**config.mk**
```make
export PLATFORM = ihp-sg13g2
export DESIGN_NAME = hs_bl
export DESIGN_NICKNAME = d
export VERILOG_FILES = /design/src/rtl/hs_pkg.sv /design/src/rtl/half_subtractor_core.sv /design/src/rtl/hs_bl.sv
export SDC_FILE = /design/constraint.sdc
export NUM_CORES = 1
export LEC_CHECK = 0
export BUFFER_PORTS_ARGS = -buffer_cell sg13g2_buf_1
export CORE_AREA = 20 20 83 86
export CTS_BUF_LIST = sg13g2_buf_4
export DETAILED_ROUTE_END_ITERATION = 6
export DIE_AREA = 0 0 103 106
export PLACE_DENSITY = 0.48
export SETUP_SLACK_MARGIN = 0.5
export SLEW_MARGIN = 20
export SYNTH_ARGS = -nofsm -noshare
export SYNTH_HDL_FRONTEND = slang
export SYNTH_SLANG_ARGS = --single-unit
```
**constraint.sdc**
```tcl
create_clock -name clk -period 1.5 [get_ports clk]
set_input_delay 0.3 -clock clk [delete_from_list [all_inputs] [get_ports clk]]
set_output_delay 0.3 -clock clk [all_outputs]
set_load 0.01 [all_outputs]
```
**src/rtl/hs_pkg.sv**
```systemverilog
// Shared constants for the half-subtractor block: default counter width and
// the saturation ceiling helper used to size the borrow-event counter.
package hs_pkg;

    localparam int unsigned HS_CNT_W_DEFAULT = 8;

    // All-ones value for a w-bit counter; widths of 32 and above clamp to 32 ones.
    function automatic logic [31:0] hs_sat_max(input int unsigned w);
        if (w >= 32) begin
            return '1;
        end
        return (32'd1 << w) - 32'd1;
    endfunction

    localparam logic [31:0] HS_CNT_MAX_DEFAULT = hs_sat_max(HS_CNT_W_DEFAULT);

endpackage

```
**src/rtl/half_subtractor_core.sv**
```systemverilog
// Purely combinational one-bit half subtractor: ip1 - ip2.
module half_subtractor_core (
    input  logic ip1,
    input  logic ip2,
    output logic borrow,
    output logic difference
);

    assign difference = ip1 ^ ip2;
    assign borrow     = ~ip1 & ip2;

endmodule

```
**src/rtl/hs_bl.sv**
```systemverilog
// Half subtractor with registered outputs, a post-reset valid flag and a
// saturating count of cycles in which a borrow occurred.
module hs_bl
    import hs_pkg::*;
#(
    parameter int unsigned CNT_W = HS_CNT_W_DEFAULT
) (
    input  logic             ip1,
    input  logic             ip2,
    output logic             borrow,
    output logic             difference,
    input  logic             clk,
    input  logic             rst,
    output logic             borrow_q,
    output logic             difference_q,
    output logic             q_valid,
    output logic [CNT_W-1:0] borrow_cnt
);

    localparam logic [CNT_W-1:0] CNT_MAX = CNT_W'(hs_sat_max(CNT_W));

    logic             borrow_d;
    logic             difference_d;
    logic             valid_d;
    logic             valid_q;
    logic [CNT_W-1:0] cnt_d;
    logic [CNT_W-1:0] cnt_q;

    half_subtractor_core u_core (
        .ip1        (ip1),
        .ip2        (ip2),
        .borrow     (borrow),
        .difference (difference)
    );

    always_comb begin
        borrow_d     = borrow;
        difference_d = difference;
        valid_d      = 1'b1;
        cnt_d        = cnt_q;
        // Hold at the ceiling rather than wrapping back to zero.
        if (borrow && (cnt_q != CNT_MAX)) begin
            cnt_d = cnt_q + 1'b1;
        end
    end

    always_ff @(posedge clk) begin
        if (rst) begin
            borrow_q     <= 1'b0;
            difference_q <= 1'b0;
            valid_q      <= 1'b0;
            cnt_q        <= '0;
        end else begin
            borrow_q     <= borrow_d;
            difference_q <= difference_d;
            valid_q      <= valid_d;
            cnt_q        <= cnt_d;
        end
    end

    assign q_valid    = valid_q;
    assign borrow_cnt = cnt_q;

endmodule

```
**ihp-sg13g2_excerpts/config.mk**
```make
# From ihp-sg13g2/config.mk (excerpt)
# The design's config.mk overrides what is set with ?=.
export DONT_USE_CELLS += \
sg13g2_lgcp_1 \
sg13g2_sighold \
sg13g2_slgcp_1 \
sg13g2_dfrbp_2
export MIN_ROUTING_LAYER    ?= Metal2
export MAX_ROUTING_LAYER    ?= Metal5
```
**ihp-sg13g2_excerpts/tech.lef**
```lef
# From ihp-sg13g2/lef/sg13g2_tech.lef (excerpt)
LAYER Metal1
  TYPE ROUTING ;
  DIRECTION HORIZONTAL ;
  PITCH 0.42 ;
  WIDTH 0.16 ;
END Metal1
LAYER Metal2
  TYPE ROUTING ;
  DIRECTION VERTICAL ;
  PITCH 0.48 ;
  WIDTH 0.20 ;
END Metal2
LAYER Metal3
  TYPE ROUTING ;
  DIRECTION HORIZONTAL ;
  PITCH 0.42 ;
  WIDTH 0.20 ;
END Metal3
LAYER Metal4
  TYPE ROUTING ;
  DIRECTION VERTICAL ;
  PITCH 0.48 ;
  WIDTH 0.20 ;
END Metal4
LAYER Metal5
  TYPE ROUTING ;
  DIRECTION HORIZONTAL ;
  PITCH 0.42 ;
  WIDTH 0.20 ;
END Metal5
# From ihp-sg13g2/lef/sg13g2_stdcell.lef (excerpt)
SITE CoreSite
  CLASS CORE ;
  SIZE 0.48 BY 3.78 ;
END CoreSite
```
**ihp-sg13g2_excerpts/setRC.tcl**
```tcl
# From ihp-sg13g2/setRC.tcl (excerpt)
# Resistance in kohm and capacitance in pF, per um of wire. Final timing uses extracted values instead.
set_layer_rc -layer Metal2 -resistance 2.53519E-03 -capacitance 1.69121E-04
set_layer_rc -layer Metal3 -resistance 1.54329E-03 -capacitance 1.82832E-04
set_layer_rc -layer Metal4 -resistance 6.31424E-04 -capacitance 1.66454E-04
set_layer_rc -layer Metal5 -resistance 6.84051E-04 -capacitance 8.57431E-05
set_wire_rc -signal -resistance 2.07259E-03 -capacitance 1.73072E-04
set_wire_rc -clock -resistance 2.48603E-03 -capacitance 1.44812E-04
```
**ihp-sg13g2_excerpts/cells.lib**
```liberty
/* An excerpt, not the whole library; the values are those that the flow read. It holds, for a
   selection of cell families, the type with the most instances after synthesis of the first run. It
   also covers part of the worst setup path after synthesis of the first run. Some of that path's
   arcs have their delay table, with only the index points near the path's slews and loads. Where
   several tables fit an arc's edges, the slowest sets its delay; tables that set no delay on this
   path are left out. Other cells, attributes and tables are omitted. */
/* ihp-sg13g2/lib/sg13g2_stdcell_typ_1p20V_25C.lib */
library (sg13g2_stdcell_typ_1p20V_25C) {
  delay_model : table_lookup;
  capacitive_load_unit (1,pf);
  leakage_power_unit : "1pW";
  time_unit : "1ns";
  voltage_unit : "1V";
  nom_temperature : 25;
  nom_voltage : 1.2;
  operating_conditions (sg13g2_stdcell_typ_1p20V_25C) {
    process : 1;
    temperature : 25;
    voltage : 1.2;
  }
  lu_table_template (TIMING_DELAY_7x7ds1) {
    variable_1 : input_net_transition;
    variable_2 : total_output_net_capacitance;
  }
  cell (sg13g2_and2_1) {
    area : 9.072;
    cell_leakage_power : 137.61;
    pin (X) {
      direction : "output";
      function : "(A*B)";
      timing () {
        related_pin : "B";
        timing_sense : positive_unate;
        timing_type : combinational;
        cell_fall (TIMING_DELAY_7x7ds1) {
          index_1 ("0.0186, 0.0966");
          index_2 ("0.001, 0.0234, 0.039");
          values ( \
            "0.0614448, 0.117965, 0.153018", \
            "0.0973659, 0.155017, 0.190214" \
          );
        }
      }
    }
    pin (A) {
      direction : "input";
      capacitance : 0.00254256;
      rise_capacitance : 0.00254437;
      fall_capacitance : 0.00254074;
    }
    pin (B) {
      direction : "input";
      capacitance : 0.00253612;
      rise_capacitance : 0.0025895;
      fall_capacitance : 0.00248274;
    }
  }
  cell (sg13g2_dfrbpq_1) {
    area : 48.9888;
    cell_leakage_power : 510.516;
    pin (Q) {
      direction : "output";
      function : "IQ";
    }
    pin (CLK) {
      direction : "input";
      capacitance : 0.00276968;
      rise_capacitance : 0.00296935;
      fall_capacitance : 0.00253673;
    }
    pin (D) {
      direction : "input";
      capacitance : 0.00141962;
      rise_capacitance : 0.00140953;
      fall_capacitance : 0.00142972;
    }
    pin (RESET_B) {
      direction : "input";
      capacitance : 0.00508666;
      rise_capacitance : 0.00509659;
      fall_capacitance : 0.00507838;
    }
    ff (IQ,IQN) {
      clear : "RESET_B'";
      clocked_on : "CLK";
      next_state : "D";
    }
  }
  cell (sg13g2_mux2_1) {
    area : 18.144;
    pin (X) {
      direction : "output";
      function : "(!S*A0)+(S*A1)";
      timing () {
        related_pin : "S";
        timing_sense : negative_unate;
        timing_type : combinational;
        when : "(A0 * !A1)";
        cell_fall (TIMING_DELAY_7x7ds1) {
          index_1 ("0.0966, 0.174");
          index_2 ("0.001, 0.0234");
          values ( \
            "0.171992, 0.237997", \
            "0.193266, 0.259153" \
          );
        }
      }
    }
    pin (A0) {
      direction : "input";
      capacitance : 0.00278055;
      rise_capacitance : 0.00282301;
      fall_capacitance : 0.00273808;
    }
    pin (A1) {
      direction : "input";
      capacitance : 0.00288461;
      rise_capacitance : 0.0029269;
      fall_capacitance : 0.00284232;
    }
    pin (S) {
      direction : "input";
      capacitance : 0.00505031;
      rise_capacitance : 0.00509659;
      fall_capacitance : 0.00500403;
    }
  }
  cell (sg13g2_nand2_1) {
    area : 7.2576;
    cell_leakage_power : 81.2456;
    pin (Y) {
      direction : "output";
      function : "!(A*B)";
    }
    pin (A) {
      direction : "input";
      capacitance : 0.00288593;
      rise_capacitance : 0.00292764;
      fall_capacitance : 0.00284422;
    }
    pin (B) {
      direction : "input";
      capacitance : 0.00297812;
      rise_capacitance : 0.00309603;
      fall_capacitance : 0.0028602;
    }
  }
  cell (sg13g2_nand3b_1) {
    area : 12.7008;
    pin (Y) {
      direction : "output";
      function : "!(!A_N*B*C)";
      timing () {
        related_pin : "A_N";
        timing_sense : positive_unate;
        timing_type : combinational;
        cell_fall (TIMING_DELAY_7x7ds1) {
          index_1 ("0.0186, 0.0966, 0.174");
          index_2 ("0.001, 0.0234, 0.039");
          values ( \
            "0.0761481, 0.214057, 0.307378", \
            "0.107709, 0.245637, 0.339225", \
            "0.127132, 0.265134, 0.35891" \
          );
        }
      }
    }
    pin (A_N) {
      direction : "input";
      capacitance : 0.00222256;
      rise_capacitance : 0.00225252;
      fall_capacitance : 0.00219259;
    }
    pin (B) {
      direction : "input";
      capacitance : 0.00297309;
      rise_capacitance : 0.00307879;
      fall_capacitance : 0.00286738;
    }
    pin (C) {
      direction : "input";
      capacitance : 0.00298984;
      rise_capacitance : 0.00311115;
      fall_capacitance : 0.00286853;
    }
  }
  cell (sg13g2_nor2_1) {
    area : 7.2576;
    cell_leakage_power : 82.9235;
    pin (Y) {
      direction : "output";
      function : "!(A+B)";
    }
    pin (A) {
      direction : "input";
      capacitance : 0.00304068;
      rise_capacitance : 0.00301218;
      fall_capacitance : 0.00306918;
    }
    pin (B) {
      direction : "input";
      capacitance : 0.00291906;
      rise_capacitance : 0.00299277;
      fall_capacitance : 0.00284534;
    }
  }
  cell (sg13g2_nor3_2) {
    area : 16.3296;
    pin (Y) {
      direction : "output";
      function : "!(A+B+C)";
      timing () {
        related_pin : "C";
        timing_sense : negative_unate;
        timing_type : combinational;
        cell_rise (TIMING_DELAY_7x7ds1) {
          index_1 ("0.174, 0.3294, 0.6408");
          index_2 ("0.001, 0.0468");
          values ( \
            "0.0837911, 0.313448", \
            "0.103388, 0.372808", \
            "0.131708, 0.469908" \
          );
        }
      }
    }
    pin (A) {
      direction : "input";
      capacitance : 0.00575969;
      rise_capacitance : 0.00569391;
      fall_capacitance : 0.00582547;
    }
    pin (B) {
      direction : "input";
      capacitance : 0.0057518;
      rise_capacitance : 0.00575015;
      fall_capacitance : 0.00575344;
    }
    pin (C) {
      direction : "input";
      capacitance : 0.00557185;
      rise_capacitance : 0.00574315;
      fall_capacitance : 0.00540054;
    }
  }
  cell (sg13g2_o21ai_1) {
    area : 9.072;
    cell_leakage_power : 126.64;
    pin (Y) {
      direction : "output";
      function : "!((A1+A2)*B1)";
    }
    pin (A1) {
      direction : "input";
      capacitance : 0.00337155;
      rise_capacitance : 0.00346418;
      fall_capacitance : 0.00327892;
    }
    pin (A2) {
      direction : "input";
      capacitance : 0.0033406;
      rise_capacitance : 0.00352754;
      fall_capacitance : 0.00315366;
    }
    pin (B1) {
      direction : "input";
      capacitance : 0.00320963;
      rise_capacitance : 0.00329962;
      fall_capacitance : 0.00311964;
    }
  }
}
```
=== The excerpt's cells in the synthesized netlist of the first run ===
{| class="wikitable"
|+ Cells by type
! cell !! number !! total area (um2)
|-
| dfrbpq_1 || 11 || 538.9
|-
| o21ai_1 || 5 || 45.4
|-
| nand2_1 || 5 || 36.3
|-
| and2_1 || 4 || 36.3
|-
| nor2_1 || 4 || 29.0
|-
| mux2_1 || 2 || 36.3
|-
| nor3_2 || 2 || 32.7
|-
| nand3b_1 || 2 || 25.4
|-
| other types (11) || 17 || 159.7
|-
| total || 52 || 939.9
|}

=== Cell delays on the worst setup path before layout of the first run ===
OpenSTA, ideal clock, no wires.

* Path type: input port to flip-flop
* Input arrival: 0.3000 ns

{| class="wikitable"
|+ Arc by arc
! cell !! timing arc !! transitions !! slew at the input (ns) !! load capacitance (pF) !! arc delay (ns)
|-
| nand3b_1 || A_N->Y || fall->fall || 0.0000 || 0.0261 || 0.2224
|-
| nor3_2 || C->Y || fall->rise || 0.2363 || 0.0084 || 0.1313
|-
| mux2_1 || S->X || rise->fall || 0.1190 || 0.0025 || 0.1825
|-
| and2_1 || B->X || fall->fall || 0.0348 || 0.0014 || 0.0700
|}

* Arrival time: 0.9063 ns
* Data required time: 1.3832 ns
* Setup slack: 0.4769 ns

==> impl_results.md, run 1 <==
* Leakage power at 162 nW
* Routed WL per cell at 19.9 um
* Root buf cell: buf_4
* Clk_skew at 0.00229 ns
* Int Pwr at 488 uW
* Share of layout cells above drive strength 1 at 9.52%
* Yosys reg bits at 11
* Synthesized area at 940 um^2
* Sw frac at 14.4%
* Crit path from: ip2
* Tmin final at 0.935 ns
* Routed wire length at 1.67 mm
* Clock power frac at 24.5%
* TritonCTS buffer count at 3
* Max Cap Viol at 0
* Diodes inserted at 0
* Placed insts at 78
* Seq/Total Area, Yosys at 57.3%
* Most numerous cell in the Yosys netlist: dfrbpq_1
* Post-DP HPWL at 1.36 mm
* Port Buffer Count at 16
* Reg2reg end: borrow_cnt[3]
* Later-pin clock latency in the skew report at 0.17 ns
* Fin util at 31.9%
* Starting density of the core at 24.9%
* First-pass GRT wire length at 2.79 mm
* Rows at 16
* Ys flop type: dfrbpq_1
* Crit-path max FO at 3
* Area growth, synth to finish at 28.0%
* Crit path DAT at 0.63 ns
* Die Ht at 106 um
* Critical Path End: difference
* WL Metal3 at 830 um
* Clock sink total at 11
* Fill count at 260
* Worst setup margin at 0.565 ns
* Non-Filler Instances at 84
* Via count at 403
* Post-CTS Hold Buffers at 0
* GR Util All Layers at 2.49%
* Fin Hold WS at 0.301 ns
* Peak Freq at 1070 MHz
* Max IR drop VDD at 1.47 mV
* First DRT Iteration DRCs at 23
* TritonCTS clock tree: built
* Post-synth top area share at 57.3%
* H-tree depth at 1
* Psw at 81.9 uW
* Crit end category: output pin
* Synth area leader: dfrbpq_1
* Initial antenna violation count at 0
* # nets final at 89
* Max-slew headroom at 92.7%
* Metal4 wire length at 0 um
* Startpoint types: input port
* Worst reg-to-reg setup slack at 0.62 ns
* Most frequent cells after synthesis: 11 x dfrbpq_1, 5 x nand2_1, 5 x o21ai_1
* Unrepaired setup endpoints after global routing: no
* Hold crit path type: input port to flip-flop
* Distinct cells, synth at 19
* Largest net degree at the start of global routing at 9
* Io pins at 17
* Setup CP Type: input port to output pin
* GPL Wtd Cong at 0.484
* Tapcells at 0
* CTS max path bufs at 2
* Logic pwr share at 4.5%
* Design area at 0.00120 mm^2
* Mean post-synth cell area at 18.1 um^2
* Flop pwr share at 71.0%
* DRT antenna net count at 0
* DRT Metal2 WL at 837 um
* Status: complete, no violations
* Worst-margin pin slew at 0.183 ns
* Fin. Hold Viols at 0
* Core footprint at 0.00377 mm^2
* Vias in the first global route at 437
* Final setup viols at 0
* Power per Cell Area at 474 mW/mm^2
* Total global routing overflow at 0
* Post-route DRC at 0
* Pre-CTS setup slack at 0.293 ns
* Via density per instance at 4.80
* Reg2Reg Depth at 5
* Ys Warns at 1
* R2R Path Start: borrow_cnt[0]
* Critical Path RT at 1.20 ns
* Die W at 103 um
* Total power at 570 uW
* Max-fanout violation count at 0
* Post-place instance area at 0.00113 mm^2
* Synth area leaders: dfrbpq_1 57%, o21ai_1 4.8%, and2_1 3.9%
* Worst-path clk slew at 0.04 ns
* Share of the cycle needed by the critical path after routing at 62.3%
* Final TNS setup at 0 ns
* Drt pass-1 iters at 4
* Cell count after synthesis at 52
* Total die area at 0.0109 mm^2
* Max-slew violation count at 0
==> critical path, stage by stage <==
cell and delay (ns):
buf_1 0.09, xor2_1 0.14, buf_1 0.11
==> how the worst min path moves through the flow <==
stage / start / end / slack, ns / cells past startpoint
3_5_place_dp: borrow_cnt[1] / borrow_cnt[1] / 0.29 / 1
5_1_grt: rst / borrow_cnt[5] / 0.32 / 2
3_3_place_gp: borrow_cnt[1] / borrow_cnt[1] / 0.30 / 1
2_1_floorplan: borrow_cnt[1] / borrow_cnt[1] / 0.30 / 1
6_report: rst / borrow_cnt[5] / 0.30 / 2
4_1_cts: rst / borrow_cnt[5] / 0.30 / 2
==> routing by layer <==
metal / share of wire (%) / GRT usage (%) / vias up
Metal5: 0 / 0 / -
Metal4: 0 / 0 / 0
Metal3: 50 / 4.05 / 0
Metal2: 50 / 6.21 / 164
Metal1: - / - / 239
==> sequential cells by signal, summed over array words and instances (netlist names) <==
| name | cells |
|---|---|
| q_valid | 1 |
| borrow_q | 1 |
| difference_q | 1 |
| borrow_cnt | 8 |
==> placed cells by master (no fill, tap or decap) <==
master / synthesis / routed
nand4_1: 1 / 1
nor2b_1: 3 / 2
dfrbpq_1: 11 / 11
mux2_1: 2 / 2
a21oi_1: 2 / 2
nor2b_2: 0 / 1
xor2_1: 1 / 1
nor2_1: 4 / 4
a21o_1: 1 / 1
nor2_2: 1 / 1
nor3_2: 2 / 2
nand3b_1: 2 / 2
a221oi_1: 1 / 1
and2_1: 4 / 4
and3_1: 1 / 1
o21ai_1: 5 / 5
buf_4: 0 / 4
tiehi: 1 / 11
inv_1: 4 / 5
buf_1: 0 / 17
nand3_1: 1 / 1
nand2_1: 5 / 5
==> cell families after synthesis <==
logic type,Yosys count,synth area share (%)
other,1,0.772
and+or+nand+nor,24,24.5
muxes,2,3.86
buffers and inverters,4,2.32
DFF,11,57.3
xor gates and xnor gates,1,1.54
AOI/OAI and AO/OA,9,9.65
==> repair_timing <==
item	4_1_cts	5_1_grt
resized for setup	0	1
setup endpoints to repair	4	1
setup buffers	2	0
pin swaps	1	0
hold endpoints to repair	0	0
==> power by group through the flow <==
stage / logic (mW) / clock network (mW) / registers, mW
global route: 0.0298 / 0.160 / 0.405
floorplan: 0.0117 / 0 / 0.411
detailed placement: 0.0247 / 0 / 0.410
CTS: 0.0258 / 0.149 / 0.404
global placement: 0.0247 / 0 / 0.410
finish: 0.0254 / 0.140 / 0.405
==> cell type report <==
cell class / count / area [um^2] / area share (%)
Tie cell: 11 / 79.8 / 6.64
Clock inverter: 1 / 5.44 / 0.452
Timing Repair Buffer: 18 / 138 / 11.5
Clock buffer: 3 / 43.5 / 3.62
Multi-Input combinational cell: 36 / 376 / 31.2
Inverter: 4 / 21.8 / 1.81
Sequential cell: 11 / 539 / 44.8
No activity file was read; power rests on OpenSTA's default activity.
==> run 2: changes to the inputs <==
--- a/config.mk
+++ b/config.mk
@@ -5,12 +5,13 @@
 export SDC_FILE = /design/constraint.sdc
 export NUM_CORES = 1
 export LEC_CHECK = 0
+export ABC_AREA = 1
 export BUFFER_PORTS_ARGS = -buffer_cell sg13g2_buf_1
 export CORE_AREA = 20 20 83 86
 export CTS_BUF_LIST = sg13g2_buf_4
 export DETAILED_ROUTE_END_ITERATION = 6
 export DIE_AREA = 0 0 103 106
-export PLACE_DENSITY = 0.48
+export PLACE_DENSITY = 0.51
 export SETUP_SLACK_MARGIN = 0.5
 export SLEW_MARGIN = 20
 export SYNTH_ARGS = -nofsm -noshare
==> constraint.sdc (replaced) <==
create_clock -name clk -period 0.8 [get_ports clk]
set_input_delay 0.16 -clock clk [delete_from_list [all_inputs] [get_ports clk]]
set_output_delay 0.16 -clock clk [all_outputs]
set_load 0.01 [all_outputs]
==> run 2 against run 1 <==
  * The run now ends with setup timing unresolved
  * Power up 100%
  * Synthesized area up 6.4%
  * Sequential power up 87%
  * Combinational power rose to 4.5 times the previous value
  * Global-route usage up 0.56 points
  * Non-clock buffer count up 27
  * Highest routed layer is now Metal4
==> impl_results.md, run 2 <==
* Vias in the first global route at 601 (+38%)
* Initial antenna violation count at 0 (unchanged)
* Rows at 16 (unchanged)
* Logic pwr share at 10.0% (+5.5 points)
* GPL Wtd Cong at 0.486 (+0.43%)
* Max-fanout violation count at 0 (unchanged)
* Reg2Reg Depth at 6 (+1)
* TritonCTS clock tree: built
* Hold crit path type: input port to flip-flop
* Post-synthesis mux area share at 0% (-3.9 points)
* Max Cap Viol at 0 (unchanged)
* Worst-margin pin slew at 0.137 ns (-0.0464 ns)
* Port Buffer Count at 16 (unchanged)
* Starting density of the core at 26.5% (+1.6 points)
* Cell count after synthesis at 62 (+19%)
* Fin. Hold Viols at 0 (unchanged)
* Clk_skew at 0.00234 ns (+0.0000537 ns)
* Total global routing overflow at 0 (unchanged)
* Later-pin clock latency in the skew report at 0.17 ns (about the same)
* Synthesized area at 1000 um^2 (+6.4%)
* Power per Cell Area at 633 mW/mm^2 (+34%)
* TritonCTS buffer count at 3 (unchanged)
* Simple-gate share of the synthesized area at 24.5% (about the same)
* Fill count at 226 (-13%)
* Area growth, synth to finish at 79.9%
* Ys Warns at 1 (unchanged)
* Hold-critical path depth at 2 (unchanged)
* Crit path DAT at 1.08 ns (+0.45 ns)
* R2R Path Start: borrow_cnt[1]
* Main combinational cell family by area after synthesis: simple AND/OR/NAND/NOR gates
* Non-Filler Instances at 120 (+43%)
* Synth area leaders: dfrbpq_1 54%, nand3_1 11%, a21oi_1 7.3%
* Die Ht at 106 um (unchanged)
* Critical Path RT at 0.85 ns (-0.35 ns)
* Die W at 103 um (unchanged)
* Total die area at 0.0109 mm^2 (unchanged)
* Int Pwr at 963 uW (+97%)
* Post-CTS Hold Buffers at 0 (unchanged)
* Setup CP Type: flip-flop to flip-flop
* Crit-path max FO at 8 (+5)
* Share of the cycle needed by the critical path after routing at 129%
* Worst-path clk slew at 0.05 ns (about the same)
* # nets final at 125 (+40%)
* Share of layout cells above drive strength 1 at 41.7% (+32 points)
* Worst setup margin at -0.228 ns (-0.794 ns)
* Mean post-synth cell area at 16.1 um^2 (-11%)
* Placed insts at 103 (+32%)
* H-tree depth at 1 (unchanged)
* Clock sink total at 11 (unchanged)
* DRT antenna net count at 0 (unchanged)
* Max-slew headroom at 94.6% (+1.9 points)
* Seq/Total Area, Yosys at 53.9% (-3.4 points)
* CTS max path bufs at 2 (unchanged)
* Tmin final at 1.03 ns
* Xor-xnor portion of the synthesized cell area at 5.81% (+4.3 points)
* Routed WL per cell at 18.0 um (-9.2%)
* Most numerous cell in the Yosys netlist: nand3_1
* Synth area leader: dfrbpq_1
* Peak Freq at 972 MHz
* Final setup viols at 8 (+8)
* Diodes inserted at 0 (unchanged)
* GR Util All Layers at 3.04% (+0.56 points)
* Max IR drop VDD at 4.32 mV (+190%)
* Worst reg-to-reg setup slack at -0.23 ns (-0.85 ns)
* First DRT Iteration DRCs at 37 (+61%)
* Most common cell after layout, fill and taps aside: buf_1
* Routed wire length at 2.16 mm (+30%)
* Number of flip-flops in the largest register at 8 (unchanged)
* Sw frac at 15.4% (+1.0 points)
* Violated checks: setup timing
* Complex-gate fraction of the synthesized area at 9.80% (+0.14 points)
* First-pass GRT wire length at 3.60 mm (+29%)
* Post-route DRC at 0 (unchanged)
* Reg2reg end: borrow_cnt[0]
* Via count at 542 (+34%)
* Drt pass-1 iters at 4 (unchanged)
* Startpoint types: flip-flop
* Most frequent cells in the layout: 19 x buf_1, 15 x buf_8, 12 x nand3_1, 11 x tiehi, 9 x buf_2
* Leakage power at 140 nW (-13%)
* Max-slew violation count at 0 (unchanged)
* Core footprint at 0.00377 mm^2 (unchanged)
* Io pins at 17 (unchanged)
* Post-DP HPWL at 1.64 mm (+21%)
* Psw at 175 uW (+110%)
* Hold_sp: rst
* Distinct cells, synth at 16 (-3)
* Flop pwr share at 66.7% (-4.3 points)
* Yosys reg bits at 11 (unchanged)
* Unrepaired setup endpoints after global routing: yes
* Post-synth top area share at 53.9% (-3.4 points)
* Clock power frac at 23.3% (-1.2 points)
* Status: complete, but fails checks
* Crit end category: flip-flop
* Ys flop type: dfrbpq_1
* Via density per instance at 4.52 (-5.9%)
* Worst Hold End: difference_q
* Root buf cell: buf_4
* Fin util at 47.6% (+16 points)
* Most frequent cells after synthesis: 12 x nand3_1, 11 x dfrbpq_1, 8 x a21oi_1
* Tapcells at 0 (unchanged)
* Largest net degree at the start of global routing at 9 (unchanged)
run 2: cell count changes after synthesis, sizes merged, moves of 2 or more:
cell / delta
o21ai: -5
nand3: +11
xnor2: +3
a21oi: +7
and2: -4
mux2: -2
nand3b: -2
nand2: +2
inv: +3
run 2: timing repair:
action	4_1_cts	5_1_grt
setup buffers	10	3
resized for setup	35	7
endpoints found under the hold margin	0	0
pin swaps	5	7
endpoints found under the setup margin	23	23
run 2: worst max-delay path by stage:
stage / from / cells after the start / slack (ns) / end
floorplan: borrow_cnt[0] / 6 / -0.16 / borrow_cnt[0]
global placement: borrow_cnt[0] / 6 / -0.13 / borrow_cnt[0]
detailed placement: borrow_cnt[0] / 6 / -0.15 / borrow_cnt[0]
CTS: borrow_cnt[0] / 6 / -0.15 / borrow_cnt[0]
global route: borrow_cnt[1] / 6 / -0.32 / borrow_cnt[0]
finish: borrow_cnt[1] / 6 / -0.23 / borrow_cnt[0]
run 2: kinds of logic after synthesis:
group                     Yosys count
and+or+nand+nor                    28
other                               1
DFF                                11
xor gates and xnor gates            4
buffers and inverters               8
AOI/OAI and AO/OA                  10
run 2: routing by layer:
layer	track usage, %	up-vias	wire length [um]
Metal5	0	-	0
Metal4	0	0	16
Metal3	4.48	4	841
Metal2	8.28	216	1310
Metal1	-	322	-
run 2: power by group through the flow:
| stage | logic (mW) | clock network (mW) | registers (mW) |
|---|---|---|---|
| finish | 0.114 | 0.266 | 0.759 |
| global route | 0.125 | 0.303 | 0.758 |
| CTS | 0.107 | 0.279 | 0.759 |
| detailed placement | 0.0740 | 0 | 0.769 |
| global placement | 0.0740 | 0 | 0.768 |
| floorplan | 0.0294 | 0 | 0.773 |
run 2: critical path, stage by stage (launching register included):
cell,delay [ns]
dfrbpq_2,0.19
nand3_1,0.12
nor3_2,0.15
nand4_1,0.15
buf_4,0.13
a21oi_2,0.07
nor2b_2,0.11
run 2: final cells by class:
cell class                      instances  area [um^2]  share of cell area [%]
Clock buffer                            3         43.5                    2.42
Sequential cell                        11          553                    30.8
Timing Repair Buffer                   45          633                    35.2
Tie cell                               11         79.8                    4.44
Inverter                                7         54.4                    3.03
Multi-Input combinational cell         42          428                    23.8
Clock inverter                          1         5.44                   0.303
run 2: stage by stage:
stage	TNS (ns)	setup slack, ns	power [mW]	hold WS, ns	area (um^2)
global placement	-0.735	-0.132	0.842	0.319	1360
global route	-2.34	-0.319	1.19	0.218	1800
finish	-1.55	-0.228	1.14	0.211	1800
CTS	-0.979	-0.151	1.14	0.209	1720
detailed placement	-0.955	-0.150	0.843	0.322	1360
floorplan	-0.974	-0.164	0.802	0.213	1110
==> run 3: changes to the inputs <==
==> constraint.sdc (replaced) <==
create_clock -name clk -period 0.8 [get_ports clk]
set_input_delay 0 -clock clk [delete_from_list [all_inputs] [get_ports clk]]
set_output_delay 0 -clock clk [all_outputs]
set_load 0.01 [all_outputs]
==> run 3 against run 2 <==
  * The run ends with hold timing, setup timing unresolved
  * Sequential power hardly changed
  * First-iteration DRC count is 27% lower
  * Clock skew hardly changed
  * Clock-buffer cell count stayed put
  * Core utilization is 1.9 points lower
  * Global-route usage is 0.11 points higher
  * Largest power group unchanged
==> impl_results.md, run 3 (synthesis gave the netlist of run 2 again) <==
* Critical Path RT at 0.85 ns (about the same)
* Hold crit path type: input port to flip-flop
* Most frequent cells in the layout: 18 x buf_1, 12 x nand3_1, 12 x buf_8, 11 x tiehi, 11 x buf_2
* Largest net degree at the start of global routing at 9 (unchanged)
* Fin util at 45.7% (-1.9 points)
* Via density per instance at 4.54 (+0.57%)
* Via count at 536 (-1.1%)
* First DRT Iteration DRCs at 27 (-27%)
* Crit end category: flip-flop
* Crit-path max FO at 8 (unchanged)
* H-tree depth at 1 (unchanged)
* Logic pwr share at 10.1% (about the same)
* Post-place instance area at 0.00133 mm^2 (-2.0%)
* Tmin final at 0.976 ns (-0.0522 ns)
* TritonCTS buffer count at 3 (unchanged)
* Port Buffer Count at 16 (unchanged)
* Fin Hold WS at -0.00232 ns (-0.213 ns)
* Leakage power at 142 nW (+0.95%)
* Peak Freq at 1020 MHz (+5.3%)
* Clock sink total at 11 (unchanged)
* R2R Path Start: borrow_cnt[0]
* Reg2reg end: borrow_cnt[4]
* Clock power frac at 22.8% (-0.5 points)
* Number of flip-flops in the largest register at 8 (unchanged)
* Diodes inserted at 0 (unchanged)
* Setup CP Type: flip-flop to flip-flop
* Fill count at 230 (+1.8%)
* Total global routing overflow at 0 (unchanged)
* GPL Wtd Cong at 0.473 (-2.7%)
* Power per Cell Area at 656 mW/mm^2 (+3.6%)
* Drt pass-1 iters at 3 (-1)
* Die W at 103 um (unchanged)
* Most common cell after layout, fill and taps aside: buf_1
* Status: complete, but fails checks
* GR Util All Layers at 3.15% (+0.11 points)
* Io pins at 17 (unchanged)
* Final TNS setup at -1.24 ns (+0.310 ns)
* Placed insts at 104 (+0.97%)
* Violated checks: hold timing, setup timing
* TritonCTS clock tree: built
* DRT antenna net count at 0 (unchanged)
* Total power at 1.13 mW (-0.54%)
* Unrepaired setup endpoints after global routing: yes
* Max-slew violation count at 0 (unchanged)
* Max Cap Viol at 0 (unchanged)
* Core footprint at 0.00377 mm^2 (unchanged)
* Startpoint types: flip-flop
* Routed wire length at 2.19 mm (+1.0%)
* Psw at 171 uW (-2.5%)
* Sw frac at 15.1% (-0.30 points)
* Int Pwr at 962 uW (-0.19%)
* Root buf cell: buf_4
* Max-slew headroom at 94.1% (-0.45 points)
* Share of the cycle needed by the critical path after routing at 122% (-6.5 points)
* Hold-critical path depth at 2 (unchanged)
* First-pass GRT wire length at 3.56 mm (-1.2%)
* Tapcells at 0 (unchanged)
* Pre-CTS setup slack at -0.162 ns (-0.0111 ns)
* Non-Filler Instances at 118 (-1.7%)
* Critical Path End: borrow_cnt[4]
* Share of layout cells above drive strength 1 at 37.3% (-4.4 points)
* Reg2Reg Depth at 7 (+1)
* Post-route DRC at 0 (unchanged)
* Die Ht at 106 um (unchanged)
* Rows at 16 (unchanged)
* Later-pin clock latency in the skew report at 0.17 ns (about the same)
* Fin. Hold Viols at 1 (+1)
* Worst-path clk slew at 0.04 ns (about the same)
* Routed WL per cell at 18.5 um (+2.7%)
* Area growth, synth to finish at 72.6%
* Initial antenna violation count at 0 (unchanged)
* # nets final at 123 (-1.6%)
* Final setup viols at 8 (unchanged)
* Design area at 0.00173 mm^2 (-4.0%)
* Max-fanout violation count at 0 (unchanged)
* CTS max path bufs at 2 (unchanged)
* Worst reg-to-reg setup slack at -0.18 ns (+0.05 ns)
* Clk_skew at 0.00242 ns (+0.0000779 ns)
* Post-DP HPWL at 1.69 mm (+2.7%)
* Flop pwr share at 67.0% (+0.3 points)
* Worst-margin pin slew at 0.148 ns (+0.0113 ns)
* Starting density of the core at 26.5% (unchanged)
* Crit path from: borrow_cnt[0]
* Total die area at 0.0109 mm^2 (unchanged)
* Vias in the first global route at 586 (-2.5%)
* Max IR drop VDD at 3.53 mV (-18%)
* Crit path DAT at 1.03 ns (-0.05 ns)
* Worst setup margin at -0.176 ns (+0.0522 ns)
run 3: worst max-delay path: stages, from the launching register on:
cell and delay, ns:
dfrbpq_2 0.19, nand3_1 0.12, nor3_2 0.13, nand4_1 0.12, buf_4 0.13, buf_1 0.07, nand3_1 0.04, a21oi_1 0.06
run 3: layer usage:
metal | up-vias | track usage (%) | wire length [um]
Metal1 | 317 | - | -
Metal2 | 213 | 7.91 | 1240
Metal3 | 6 | 5.10 | 904
Metal4 | 0 | 0 | 38
Metal5 | - | 0 | 0
run 3: final cells by class:
class                   count  area, um^2  share of cell area, %
repair buffers             43         573                   33.2
clock buffers               3        43.5                   2.52
flip-flops and latches     11         548                   31.8
tie cells                  11        79.8                   4.63
inverters                   7        52.6                   3.05
multi-input cells          42         423                   24.5
clock inverters             1        5.44                  0.315
run 3: how the worst min path moves through the flow:
stage / startpoint / to
floorplan: ip1 / borrow
global placement: rst / difference_q
detailed placement: rst / difference_q
CTS: rst / difference_q
global route: rst / difference_q
finish: rst / difference_q
run 3: power by group through the flow:
stage	Clock (mW)	Combinational (mW)	Sequential, mW
after detailed placement	0	0.0668	0.767
final	0.259	0.115	0.759
after global routing	0.287	0.126	0.758
after CTS	0.268	0.110	0.758
after global placement	0	0.0669	0.767
after floorplan	0	0.0293	0.772
run 3: timing repair:
action,4_1_cts,5_1_grt
setup buffers,6,4
pin swaps,1,1
endpoints found under the setup margin,23,22
resized for setup,37,7
hold endpoints to repair,1,0
